<file path="config.mk">
export PLATFORM = ihp-sg13g2
export DESIGN_NAME = uart_tx_param
export DESIGN_NICKNAME = d
export VERILOG_FILES = /design/src/rtl/uart_pkg.sv /design/src/rtl/uart_baud_cnt.sv /design/src/rtl/uart_tx_param.sv
export SDC_FILE = /design/constraint.sdc
export NUM_CORES = 1
export LEC_CHECK = 0
export BUFFER_PORTS_ARGS = -buffer_cell sg13g2_buf_1
export CORE_AREA = 24 24 87 90
export DETAILED_ROUTE_END_ITERATION = 12
export DIE_AREA = 0 0 111 114
export PLACE_DENSITY_LB_ADDON = 0.1
export SLEW_MARGIN = 25
export SYNTH_ARGS = -nofsm -noshare
export SYNTH_HDL_FRONTEND = slang
export SYNTH_SLANG_ARGS = --single-unit
</file>
<file path="constraint.sdc">
create_clock -name clk_sis -period 2.15 [get_ports clk_sis]
set_input_delay 0 -clock clk_sis [delete_from_list [all_inputs] [get_ports clk_sis]]
set_output_delay 0 -clock clk_sis [all_outputs]
set_load 0.05 [all_outputs]
</file>
<file path="src/rtl/uart_pkg.sv">
// Shared definitions for the parameterised UART transmitter.
//   uart_state_e : transmitter FSM states
//   PAR_*        : values of the PARITY parameter
package uart_pkg;

  typedef enum logic [2:0] {
    IDLE,
    START,
    DATA,
    PAR,
    STOP
  } uart_state_e;

  localparam int PAR_NONE = 0;
  localparam int PAR_EVEN = 1;
  localparam int PAR_ODD  = 2;

endpackage

</file>
<file path="src/rtl/uart_baud_cnt.sv">
// Bit-period counter: counts CLKS_PER_BIT cycles per bit while enabled.
//   clk_sis : system clock
//   rst     : synchronous active-high reset
//   clear   : force the count back to the start of a period
//   enable  : count this cycle
//   tick    : high in the last cycle of each period
module uart_baud_cnt #(
  parameter int CLKS_PER_BIT = 4
) (
  input  logic clk_sis,
  input  logic rst,
  input  logic clear,
  input  logic enable,
  output logic tick
);

  localparam int            CW   = $clog2(CLKS_PER_BIT);
  localparam logic [CW-1:0] LAST = CW'(CLKS_PER_BIT - 1);

  logic [CW-1:0] cnt_q, cnt_d;

  // Wrapping to zero on the last cycle is the reload for the next bit/state.
  always_comb begin
    cnt_d = cnt_q;
    if (clear)       cnt_d = '0;
    else if (enable) cnt_d = (cnt_q == LAST) ? '0 : cnt_q + CW'(1);
  end

  always_ff @(posedge clk_sis) begin
    if (rst) cnt_q <= '0;
    else     cnt_q <= cnt_d;
  end

  assign tick = enable && !clear && (cnt_q == LAST);

endmodule

</file>
<file path="src/rtl/uart_tx_param.sv">
// Parameterised UART transmitter: start bit, DATA_W data bits LSB first,
// optional even/odd parity, STOP_BITS stop bits.
//   clk_sis    : system clock
//   rst        : synchronous active-high reset
//   tx_data    : word to send, captured at the valid/ready handshake
//   tx_valid   : tx_data is valid
//   tx_ready   : block can accept a word (IDLE only)
//   tx_line    : registered serial output, idle high
//   busy       : frame in progress
//   frame_done : pulse in the last cycle of the final stop bit
module uart_tx_param
  import uart_pkg::*;
#(
  parameter int DATA_W       = 8,
  parameter int CLKS_PER_BIT = 4,
  parameter int PARITY       = 0,
  parameter int STOP_BITS    = 1
) (
  input  logic              clk_sis,
  input  logic              rst,
  input  logic [DATA_W-1:0] tx_data,
  input  logic              tx_valid,
  output logic              tx_ready,
  output logic              tx_line,
  output logic              busy,
  output logic              frame_done
);

  localparam int            BW        = $clog2(DATA_W);
  localparam logic [BW-1:0] LAST_BIT  = BW'(DATA_W - 1);
  localparam logic          LAST_STOP = 1'(STOP_BITS - 1);
  localparam logic          PAR_INV   = (PARITY == PAR_ODD);

  uart_state_e       state_q, state_d;
  logic [BW-1:0]     bit_q, bit_d;
  logic              stop_q, stop_d;
  logic [DATA_W-1:0] shreg_q, shreg_d;
  logic              par_q, par_d;
  logic              line_q, line_d;
  logic              ready_q, ready_d;
  logic              tick;

  uart_baud_cnt #(
    .CLKS_PER_BIT(CLKS_PER_BIT)
  ) u_baud (
    .clk_sis(clk_sis),
    .rst    (rst),
    .clear  (state_q == IDLE),
    .enable (state_q != IDLE),
    .tick   (tick)
  );

  // The line register is loaded with the value of the state being entered,
  // so it changes exactly on bit boundaries.
  always_comb begin
    state_d = state_q;
    bit_d   = bit_q;
    stop_d  = stop_q;
    shreg_d = shreg_q;
    par_d   = par_q;
    line_d  = line_q;
    ready_d = 1'b0;
    unique case (state_q)
      IDLE: begin
        line_d = 1'b1;
        if (tx_valid && ready_q) begin
          state_d = START;
          shreg_d = tx_data;
          // Parity is fixed at capture; the shifter destroys the word later.
          par_d   = (^tx_data) ^ PAR_INV;
          bit_d   = '0;
          stop_d  = 1'b0;
          line_d  = 1'b0;
        end else begin
          ready_d = 1'b1;
        end
      end
      START: begin
        if (tick) begin
          state_d = DATA;
          line_d  = shreg_q[0];
        end
      end
      DATA: begin
        if (tick) begin
          if (bit_q == LAST_BIT) begin
            if (PARITY != PAR_NONE) begin
              state_d = PAR;
              line_d  = par_q;
            end else begin
              state_d = STOP;
              line_d  = 1'b1;
            end
          end else begin
            bit_d   = bit_q + BW'(1);
            shreg_d = shreg_q >> 1;
            line_d  = shreg_q[1];
          end
        end
      end
      PAR: begin
        if (tick) begin
          state_d = STOP;
          line_d  = 1'b1;
        end
      end
      STOP: begin
        line_d = 1'b1;
        if (tick) begin
          if (stop_q == LAST_STOP) begin
            state_d = IDLE;
            ready_d = 1'b1;
            bit_d   = '0;
            stop_d  = 1'b0;
          end else begin
            stop_d = 1'b1;
          end
        end
      end
      default: begin
        state_d = IDLE;
        line_d  = 1'b1;
      end
    endcase
  end

  always_ff @(posedge clk_sis) begin
    if (rst) begin
      state_q <= IDLE;
      bit_q   <= '0;
      stop_q  <= 1'b0;
      shreg_q <= '0;
      par_q   <= 1'b0;
      line_q  <= 1'b1;
      ready_q <= 1'b0;
    end else begin
      state_q <= state_d;
      bit_q   <= bit_d;
      stop_q  <= stop_d;
      shreg_q <= shreg_d;
      par_q   <= par_d;
      line_q  <= line_d;
      ready_q <= ready_d;
    end
  end

  assign tx_ready   = ready_q;
  assign tx_line    = line_q;
  assign busy       = (state_q != IDLE);
  // Gated by rst so an abort landing on the last stop cycle never pulses.
  assign frame_done = (state_q == STOP) && tick && (stop_q == LAST_STOP) && !rst;

endmodule

</file>
==> results of run 1 <==
-- worst max path at each step --
stage	slack, ns	endpoint	cells after the start
after global placement	0.96	bit_q[2]	6
after detailed placement	0.88	bit_q[2]	6
after global routing	0.72	shreg_q[1]	6
after CTS	0.85	shreg_q[1]	6
final	0.84	bit_q[2]	6
after floorplan	1.04	bit_q[2]	5
-- logic make-up (layout without fill, tap and decap cells) --
| kind of cell | Yosys count | count (layout) |
|---|---|---|
| multiplexers | 9 | 9 |
| other | 1 | 18 |
| AO/OA/AOI/OAI | 19 | 19 |
| buffers and inverters | 11 | 31 |
| AND/OR/NAND/NOR | 60 | 60 |
| XOR/XNOR | 1 | 1 |
| flip-flops | 18 | 18 |
-- report_power, final --
group	internal, µW	switching [µW]
logic	49.9	70.7
registers	487	17.0
clock network	49.1	77.2
-- stage by stage --
step / hold WS, ns / instance area [µm²] / setup slack [ns] / utilization, %
after floorplan: 0.132 / 2050 / 1.04 / -
after global placement: 0.208 / 2080 / 0.955 / 54.7
after detailed placement: 0.217 / 2080 / 0.877 / 54.7
after CTS: 0.000947 / 2140 / 0.848 / 56.2
after global routing: 0.000729 / 2140 / 0.724 / 56.2
final: 0.00364 / 2140 / 0.839 / 56.2
-- layout by cell type (no fill, tap or decap) --
master    Yosys  layout
nor2_1       21      21
buf_1         3      20
dfrbpq_1     18      18
tiehi         1      18
nor3_1       11      11
o21ai_1       9       9
mux2_1        9       9
nand2_1       7       7
inv_1         4       6
a21oi_1       6       6
buf_2         1       5
nand3_1       3       3
nand3b_1      3       3
and2_1        2       2
and3_1        2       2
nand2b_1      2       2
or3_1         2       2
nor2b_1       2       2
or2_1         2       2
a221oi_1      2       2
xnor2_1       1       1
nand2_2       1       1
a21oi_2       1       1
nor4_1        1       1
a21o_1        1       1
nor3_2        1       1
-- flip-flops by register name, indices dropped and copies added, names as in the netlist --
register,cells
tx_line,1
tx_ready,1
state_q,3
shreg_q,8
u_baud.cnt_q,2
bit_q,3
-- metal layers --
layer   up-vias  wire length, µm  track usage [%]
Metal5        -                0                0
Metal4        0               90                0
Metal3       22             1430             5.88
Metal2      395             1760             10.1
Metal1      477                -                -
-- cell type report --
class,instances,area [µm²],share of cell area [%]
Timing Repair Buffer,20,145,6.80
Multi-Input combinational cell,89,900,42.1
Tie cell,18,131,6.12
Sequential cell,18,882,41.3
Inverter,4,21.8,1.02
Clock buffer,5,45.4,2.12
Clock inverter,2,10.9,0.510
==> flow_summary.json, run 1 <==
{
  "worstHoldPathType": "primary input to register",
  "finClkSkew_ns": 0.00406,
  "status": "finished, final reports clean",
  "worst_setup_path_start_kind": "register",
  "detailedRoute.firstIterationViolations": 41,
  "gp_routability_congestion": 0.475,
  "nets": 167,
  "synth_compound_area_share_pct": 9.99,
  "clk_pin_slew_ns": 0.06,
  "synth.ff_latch_count": 18,
  "synthMostInstantiatedCell": "nor2_1",
  "cts_num_sinks": 18,
  "power.ir.vdd_worst_mv": 2.31,
  "ff2ff_path_depth": 6,
  "worst_slew_margin_rel_pct": 90.1,
  "worst-r2r-setup-slack_ns": 0.84,
  "dp_hpwl_mm": 2.53,
  "syn_inst": 119,
  "maxClockFrequency_ghz": 0.763,
  "dominant_combinational_cell_family_by_area_after_synthesis": "simple AND/OR/NAND/NOR gates",
  "tapcell_cnt": 0,
  "design.core.area_um2": 3800,
  "synth_ff_type": "dfrbpq_1",
  "final_cell_count_without_fillers": 156,
  "grt_pass1_wl_mm": 5.28,
  "drive_gt1_share_pct": 5.13,
  "fin_crit_share_pct": 61.0,
  "hold_path_startpoint": "rst",
  "total_power_uw": 751,
  "fillCellCount": 209,
  "synth_area_leader_cell": "dfrbpq_1",
  "die_h_um": 114,
  "min_cycle_time_layout_ns": 1.31,
  "synth_simple_gate_area_share_pct": 27.5,
  "tot_gr_track_use_pct": 3.86,
  "worstReg2RegStart": "state_q[1]",
  "min_delay_path_depth": 2,
  "cp.required_ns": 2.21,
  "mappedNetlistArea_um2": 1930,
  "cts_root_buffer": "buf_2",
  "grt_max_degree": 9,
  "synth.top_cells.by_area": "dfrbpq_1 (46%), mux2_1 (8.5%), nor2_1 (7.9%)",
  "worst_hold_path.endpoint": "shreg_q[7]",
  "antenna_cells": 0,
  "post_cts.repair.setup_buffers": 0,
  "placement.io_buffers": 14,
  "leakagePower_uw": 0.112,
  "final_max_slew_violation_count": 0,
  "num_vias": 894,
  "critical_path.cell_chain": "buf_1, nand3b_1, mux2_1, a21oi_2, mux2_1, o21ai_1",
  "vias_in_the_first_global_route": 865,
  "layout-area-overhead-vs-synth_pct": 10.9,
  "initial_core_util_pct": 50.6,
  "routed_wire_length_per_instance_um": 21.0,
  "antenna_found_initial": 0,
  "placementRows": 16,
  "crit_path_top_delay_cell": "dfrbpq_1",
  "synth_largest_type_area_fraction_pct": 45.8,
  "critPathBufInv": 1,
  "cts_htree_levels": 2,
  "syn_area_per_cell_um2": 16.2,
  "yosys.area_share.xor_xnor_pct": 0.754,
  "synth_common_cells": "nor2_1 (21), dfrbpq_1 (18), nor3_1 (11)",
  "cp-startpoint": "state_q[1]",
  "drtAntennaViolNets": 0,
  "synth-warning-count": 1,
  "fanout_violations": 0,
  "power.density_nw_per_um2": 351,
  "critical-path-max-stage-delay_ns": 0.26,
  "grt_setup_unrepaired": "false",
  "die-width_um": 111,
  "crit_arrival_ns": 1.37,
  "critical-path-top-delay-family": "multiplexers",
  "cts-resized-gates": 0,
  "cts_tree": "done",
  "timing.max_cap.violations": 0,
  "ios": 15,
  "grt_overflow": 0,
  "detailedRoute.firstPassIterationCount": 4,
  "holdBufCountCts": 0,
  "synth_seq_area_share_pct": 45.8,
  "timing.rr.end": "bit_q[2]",
  "finalSetupViolations": 0,
  "clock_latency_late_sink_ns": 0.19,
  "worstPathMaxFanout": 8,
  "end_kind": "register",
  "place_inst": 149,
  "timing.final.hold_violations": 0,
  "crit_top_cell": "mux2_1",
  "drt_drc_violations_left": 0,
  "cts.path.max_buffers": 2,
  "max_slew.worst_pin.slew_ns": 0.249,
  "setup-tns-final_ns": 0,
  "routed_wl_mm": 3.28,
  "crit_type": "register to register",
  "cts-buffers-inserted": 5,
  "yosys.cell_types.count": 29,
  "synthMuxAreaShare_pct": 8.48,
  "viasPerCell": 5.73,
  "floorplan.die_area_um2": 12700
}
(Power assumes the default switching activity.)
==> run 2: changes to the inputs <==
Clock period 2.15 ns to 1.1 ns, I/O delays scaled along.
==> run 2 against run 1 <==
Net effect: cell count rose by 4.5%; setup slack worse by 0.82 ns; routed wire length up 2.4%; total power up 100%; largest power group unchanged.
==> flow_summary.json, run 2 (synthesized netlist as in run 1, its figures left out) <==
{
  "status": "finished, final reports clean",
  "end_kind": "register",
  "cts_htree_levels": 2,
  "cts_tree": "done",
  "leakagePower_uw": 0.106,
  "placement.io_buffers": 14,
  "fin_crit_share_pct": 98.2,
  "worstPathMaxFanout": 7,
  "finalSetupViolations": 0,
  "ios": 15,
  "placementRows": 16,
  "wl_metal4_um": 24,
  "detailedRoute.firstIterationViolations": 27,
  "worst_setup_path_start_kind": "register",
  "nets": 173,
  "drtAntennaViolNets": 0,
  "cts_root_buffer": "buf_2",
  "regMostFlops": "shreg_q",
  "setup_slack_ns": 0.0196,
  "grt_pass1_wl_mm": 5.16,
  "die-width_um": 111,
  "detailedRoute.firstPassIterationCount": 4,
  "min_delay_path_depth": 5,
  "metal3_length_mm": 1.42,
  "cp.required_ns": 1.17,
  "timing.max_cap.violations": 0,
  "critical-path-max-stage-delay_ns": 0.22,
  "crit_top_cell": "mux2_1",
  "cts-buffers-inserted": 5,
  "final_common_cell": "buf_1",
  "clock_latency_late_sink_ns": 0.19,
  "die_h_um": 114,
  "antenna_found_initial": 0,
  "final_cell_count_without_fillers": 163,
  "grt_overflow": 0,
  "cts_num_sinks": 18,
  "crit_arrival_ns": 1.15,
  "crit_type": "register to register",
  "cts.path.max_buffers": 2,
  "drt_drc_violations_left": 0,
  "fillCellCount": 212,
  "gp_routability_congestion": 0.475,
  "worstHoldPathType": "primary input to register",
  "num_vias": 887,
  "layout-area-overhead-vs-synth_pct": 15.1,
  "vias_in_the_first_global_route": 884,
  "finClkSkew_ns": 0.00934,
  "setup-tns-final_ns": 0,
  "routed_wl_mm": 3.36,
  "grt_max_degree": 9,
  "dp_hpwl_mm": 2.54,
  "hold_slack_ns": 0.0279,
  "largest_register_ff_count": 8,
  "routed_wire_length_per_instance_um": 20.6,
  "viasPerCell": 5.44,
  "antenna_cells": 0,
  "design.core.area_um2": 3800,
  "worst_slew_margin_rel_pct": 91.3,
  "highest_count_cells_in_the_layout_ignoring_fill_and_taps": "buf_1 (25), nor2_1 (21), tiehi (18)",
  "final_max_slew_violation_count": 0,
  "clk_pin_slew_ns": 0.06,
  "tapcell_cnt": 0,
  "maxClockFrequency_ghz": 0.926,
  "floorplan.die_area_um2": 12700,
  "initial_core_util_pct": 50.6,
  "reg_top3": "shreg_q x8, bit_q x3, state_q x3",
  "drt_metal2_wl_mm": 1.91,
  "drive_gt1_share_pct": 11.0,
  "timing.final.hold_violations": 0,
  "place_inst": 153,
  "tot_gr_track_use_pct": 3.77,
  "critical_path.cell_chain": "nand3b_1, mux2_1, a21oi_2, mux2_1, o21ai_1",
  "max_slew.worst_pin.slew_ns": 0.219,
  "fanout_violations": 0,
  "crit_path_top_delay_cell": "dfrbpq_2",
  "ff2ff_path_depth": 5,
  "power.density_nw_per_um2": 677,
  "pre_cts_slack_ns": -0.00696,
  "min_cycle_time_layout_ns": 1.08,
  "power.ir.vdd_worst_mv": 3.47
}
[run 2: cell count changes in the layout (fill, tap and decap cells not counted)]
cell	change
buf_1	+5
dfrbpq_1	-5
dfrbpq_2	+5
buf_2	+2
nor3_1	-2
nor3_2	+2
and2_1	-1
and2_2	+1
[run 2: routing by layer]
layer / track usage (%) / vias to the layer above / part of all wire, %
Metal5: 0 / - / 0
Metal4: 0 / 0 / 0.71
Metal3: 6.11 / 8 / 42
Metal2: 9.41 / 392 / 57
Metal1: - / 487 / -
[run 2: final timing paths]
kind / end / from / slack [ns]
hold / removal: shreg_q[7] / tx_data[7] / 0.03
setup reg to reg: bit_q[2] / state_q[1] / 0.02
setup / recovery: bit_q[2] / state_q[1] / 0.02
hold reg to reg: shreg_q[7] / shreg_q[7] / 0.32
[run 2: report_power, final]
group,total (µW),internal [µW],switching (µW)
sequential,985,956,28.2
combinational,261,108,153
clock,253,106,147
total,1500,1170,329
[run 2: cell type report]
class / instances / area [µm²] / share of cell area, %
inverters: 4 / 21.8 / 0.983
multi-input cells: 89 / 916 / 41.4
flip-flops and latches: 18 / 891 / 40.2
clock buffers: 6 / 52.6 / 2.38
repair buffers: 26 / 192 / 8.68
clock inverters: 2 / 10.9 / 0.491
tie cells: 18 / 131 / 5.90
[run 2: critical path: cells and delay by family, from the launching register on]
kind / cells / cell delay [ns]
and+or+nand+nor: 1 / 0.20
DFF: 1 / 0.22
AOI/OAI and AO/OA: 2 / 0.17
muxes: 2 / 0.38
[run 2: stage by stage]
step | instance area, µm² | power (µW) | util, %
5_1_grt | 2220 | 1570 | 58.3
4_1_cts | 2180 | 1490 | 57.4
2_1_floorplan | 2050 | 1210 | -
3_5_place_dp | 2110 | 1240 | 55.5
3_3_place_gp | 2110 | 1240 | 55.5
6_report | 2220 | 1500 | 58.3
[run 2: what timing repair did]
| item | 4_1_cts | 5_1_grt |
|---|---|---|
| hold buffers | 0 | 0 |
| setup buffers | 1 | 1 |
| setup endpoints to repair | 8 | 12 |
| resized for setup | 2 | 7 |
| pin swaps | 0 | 3 |
==> run 3: changes to the inputs <==
Settings changed: CTS_BUF_LIST set to sg13g2_buf_16.
==> run 3 against run 2 <==
Net effect: design area up 7.5%; setup slack improved by 0.028 ns; total power rose by 42%; cell count is the same; register-to-register slack gained 0.03 ns.
==> flow_summary.json, run 3 (synthesized netlist as in run 1, its figures left out) <==
{
  "gp_routability_congestion": 0.475,
  "cts_num_sinks": 18,
  "detailedRoute.firstIterationViolations": 43,
  "placementRows": 16,
  "final_common_cell": "buf_1",
  "crit_arrival_ns": 1.05,
  "place_area_um2": 2110,
  "place_inst": 153,
  "final_max_slew_violation_count": 0,
  "hold_path_startpoint": "tx_data[7]",
  "end_kind": "register",
  "die-width_um": 111,
  "placement.io_buffers": 14,
  "cp.required_ns": 1.10,
  "fanout_violations": 0,
  "routed_wl_mm": 3.27,
  "timing.max_cap.violations": 0,
  "maxClockFrequency_ghz": 0.950,
  "nets": 173,
  "drive_gt1_share_pct": 8.59,
  "worst-r2r-setup-slack_ns": 0.05,
  "reg_top3": "shreg_q x8, bit_q x3, state_q x3",
  "min_delay_path_depth": 5,
  "ff2ff_path_depth": 5,
  "antenna_found_initial": 0,
  "postLayoutCellArea_um2": 2380,
  "cts.path.max_buffers": 2,
  "viasPerCell": 5.46,
  "fin_crit_share_pct": 95.7,
  "worstPathMaxFanout": 7,
  "vias_in_the_first_global_route": 886,
  "setup-tns-final_ns": 0,
  "setup_slack_ns": 0.0478,
  "cts_htree_levels": 2,
  "highest_count_cells_in_the_layout_ignoring_fill_and_taps": "buf_1 (25), nor2_1 (21), tiehi (18)",
  "die_h_um": 114,
  "initial_core_util_pct": 50.6,
  "worst_hold_path.endpoint": "shreg_q[7]",
  "total_power_uw": 2130,
  "worst_slew_margin_rel_pct": 91.3,
  "fillCellCount": 199,
  "antenna_cells": 0,
  "tapcell_cnt": 0,
  "design.core.area_um2": 3800,
  "num_vias": 890,
  "finClkSkew_ns": 0.00145,
  "clk_pin_slew_ns": 0.02,
  "cts_tree": "done",
  "grt_overflow": 0,
  "drt_drc_violations_left": 0,
  "cts_root_buffer": "buf_16",
  "routed_wire_length_per_instance_um": 20.0,
  "tot_gr_track_use_pct": 3.83,
  "min_cycle_time_layout_ns": 1.05,
  "cts-buffers-inserted": 5,
  "max_slew.worst_pin.slew_ns": 0.218,
  "worst_setup_path_start_kind": "register",
  "ios": 15,
  "dp_hpwl_mm": 2.54,
  "detailedRoute.firstPassIterationCount": 4,
  "grt_pass1_wl_mm": 5.23,
  "timing.rr.end": "bit_q[2]",
  "crit_type": "register to register",
  "clock_latency_late_sink_ns": 0.13,
  "grt_max_degree": 9,
  "power.density_nw_per_um2": 896,
  "final_cell_count_without_fillers": 163,
  "regMostFlops": "shreg_q",
  "leakagePower_uw": 0.102,
  "worstReg2RegStart": "state_q[1]",
  "timing.final.hold_violations": 0,
  "layout-area-overhead-vs-synth_pct": 23.8,
  "pre_cts_slack_ns": -0.00696,
  "power.ir.vdd_worst_mv": 6.88,
  "floorplan.die_area_um2": 12700,
  "largest_register_ff_count": 8,
  "status": "finished, final reports clean",
  "finalSetupViolations": 0,
  "drtAntennaViolNets": 0,
  "worstHoldPathType": "primary input to register"
}
run 3: through the flow:
stage | hold slack [ns] | utilization [%]
finish | 0.0982 | 62.6
global route | 0.122 | 62.6
CTS | 0.0970 | 62.1
detailed placement | 0.230 | 55.5
global placement | 0.227 | 55.5
floorplan | 0.132 | -
run 3: worst max-delay path: stages, from the launching register on:
cell	delay [ns]
dfrbpq_2	0.20
nand3b_1	0.19
mux2_1	0.18
a21oi_2	0.12
mux2_1	0.19
o21ai_1	0.04
run 3: cell type report:
cell class / count / area [µm²] / share of cell area (%)
Timing Repair Buffer: 26 / 191 / 8.00
Tie cell: 18 / 131 / 5.48
Clock inverter: 3 / 16.3 / 0.685
Clock buffer: 5 / 227 / 9.52
Inverter: 4 / 21.8 / 0.914
Sequential cell: 18 / 887 / 37.2
Multi-Input combinational cell: 89 / 909 / 38.2
run 3: timing repair:
item | CTS | global route
setup endpoints to repair | 6 | 12
pin swaps | 0 | 3
setup buffers | 1 | 1
gates resized for setup | 1 | 4
hold buffers | 0 | 0
run 3: per-layer routing:
| metal | track usage (%) | wire (µm) |
|---|---|---|
| Metal4 | 0 | 50 |
| Metal2 | 9.64 | 1800 |
| Metal5 | 0 | 0 |
| Metal3 | 6.14 | 1420 |
run 3: power by group:
part           internal [µW]  switching [µW]
Combinational            106             148
Clock                    668             221
Sequential               963            28.1
Total                   1740             397
run 3: worst max path at each step:
| stage | start | end | slack [ns] |
|---|---|---|---|
| 2_1_floorplan | state_q[1] | bit_q[2] | 0.07 |
| 3_3_place_gp | state_q[1] | bit_q[2] | 0.04 |
| 3_5_place_dp | state_q[1] | shreg_q[5] | -0.007 |
| 4_1_cts | state_q[1] | shreg_q[5] | 0.02 |
| 5_1_grt | state_q[1] | bit_q[2] | -0.02 |
| 6_report | state_q[1] | bit_q[2] | 0.05 |
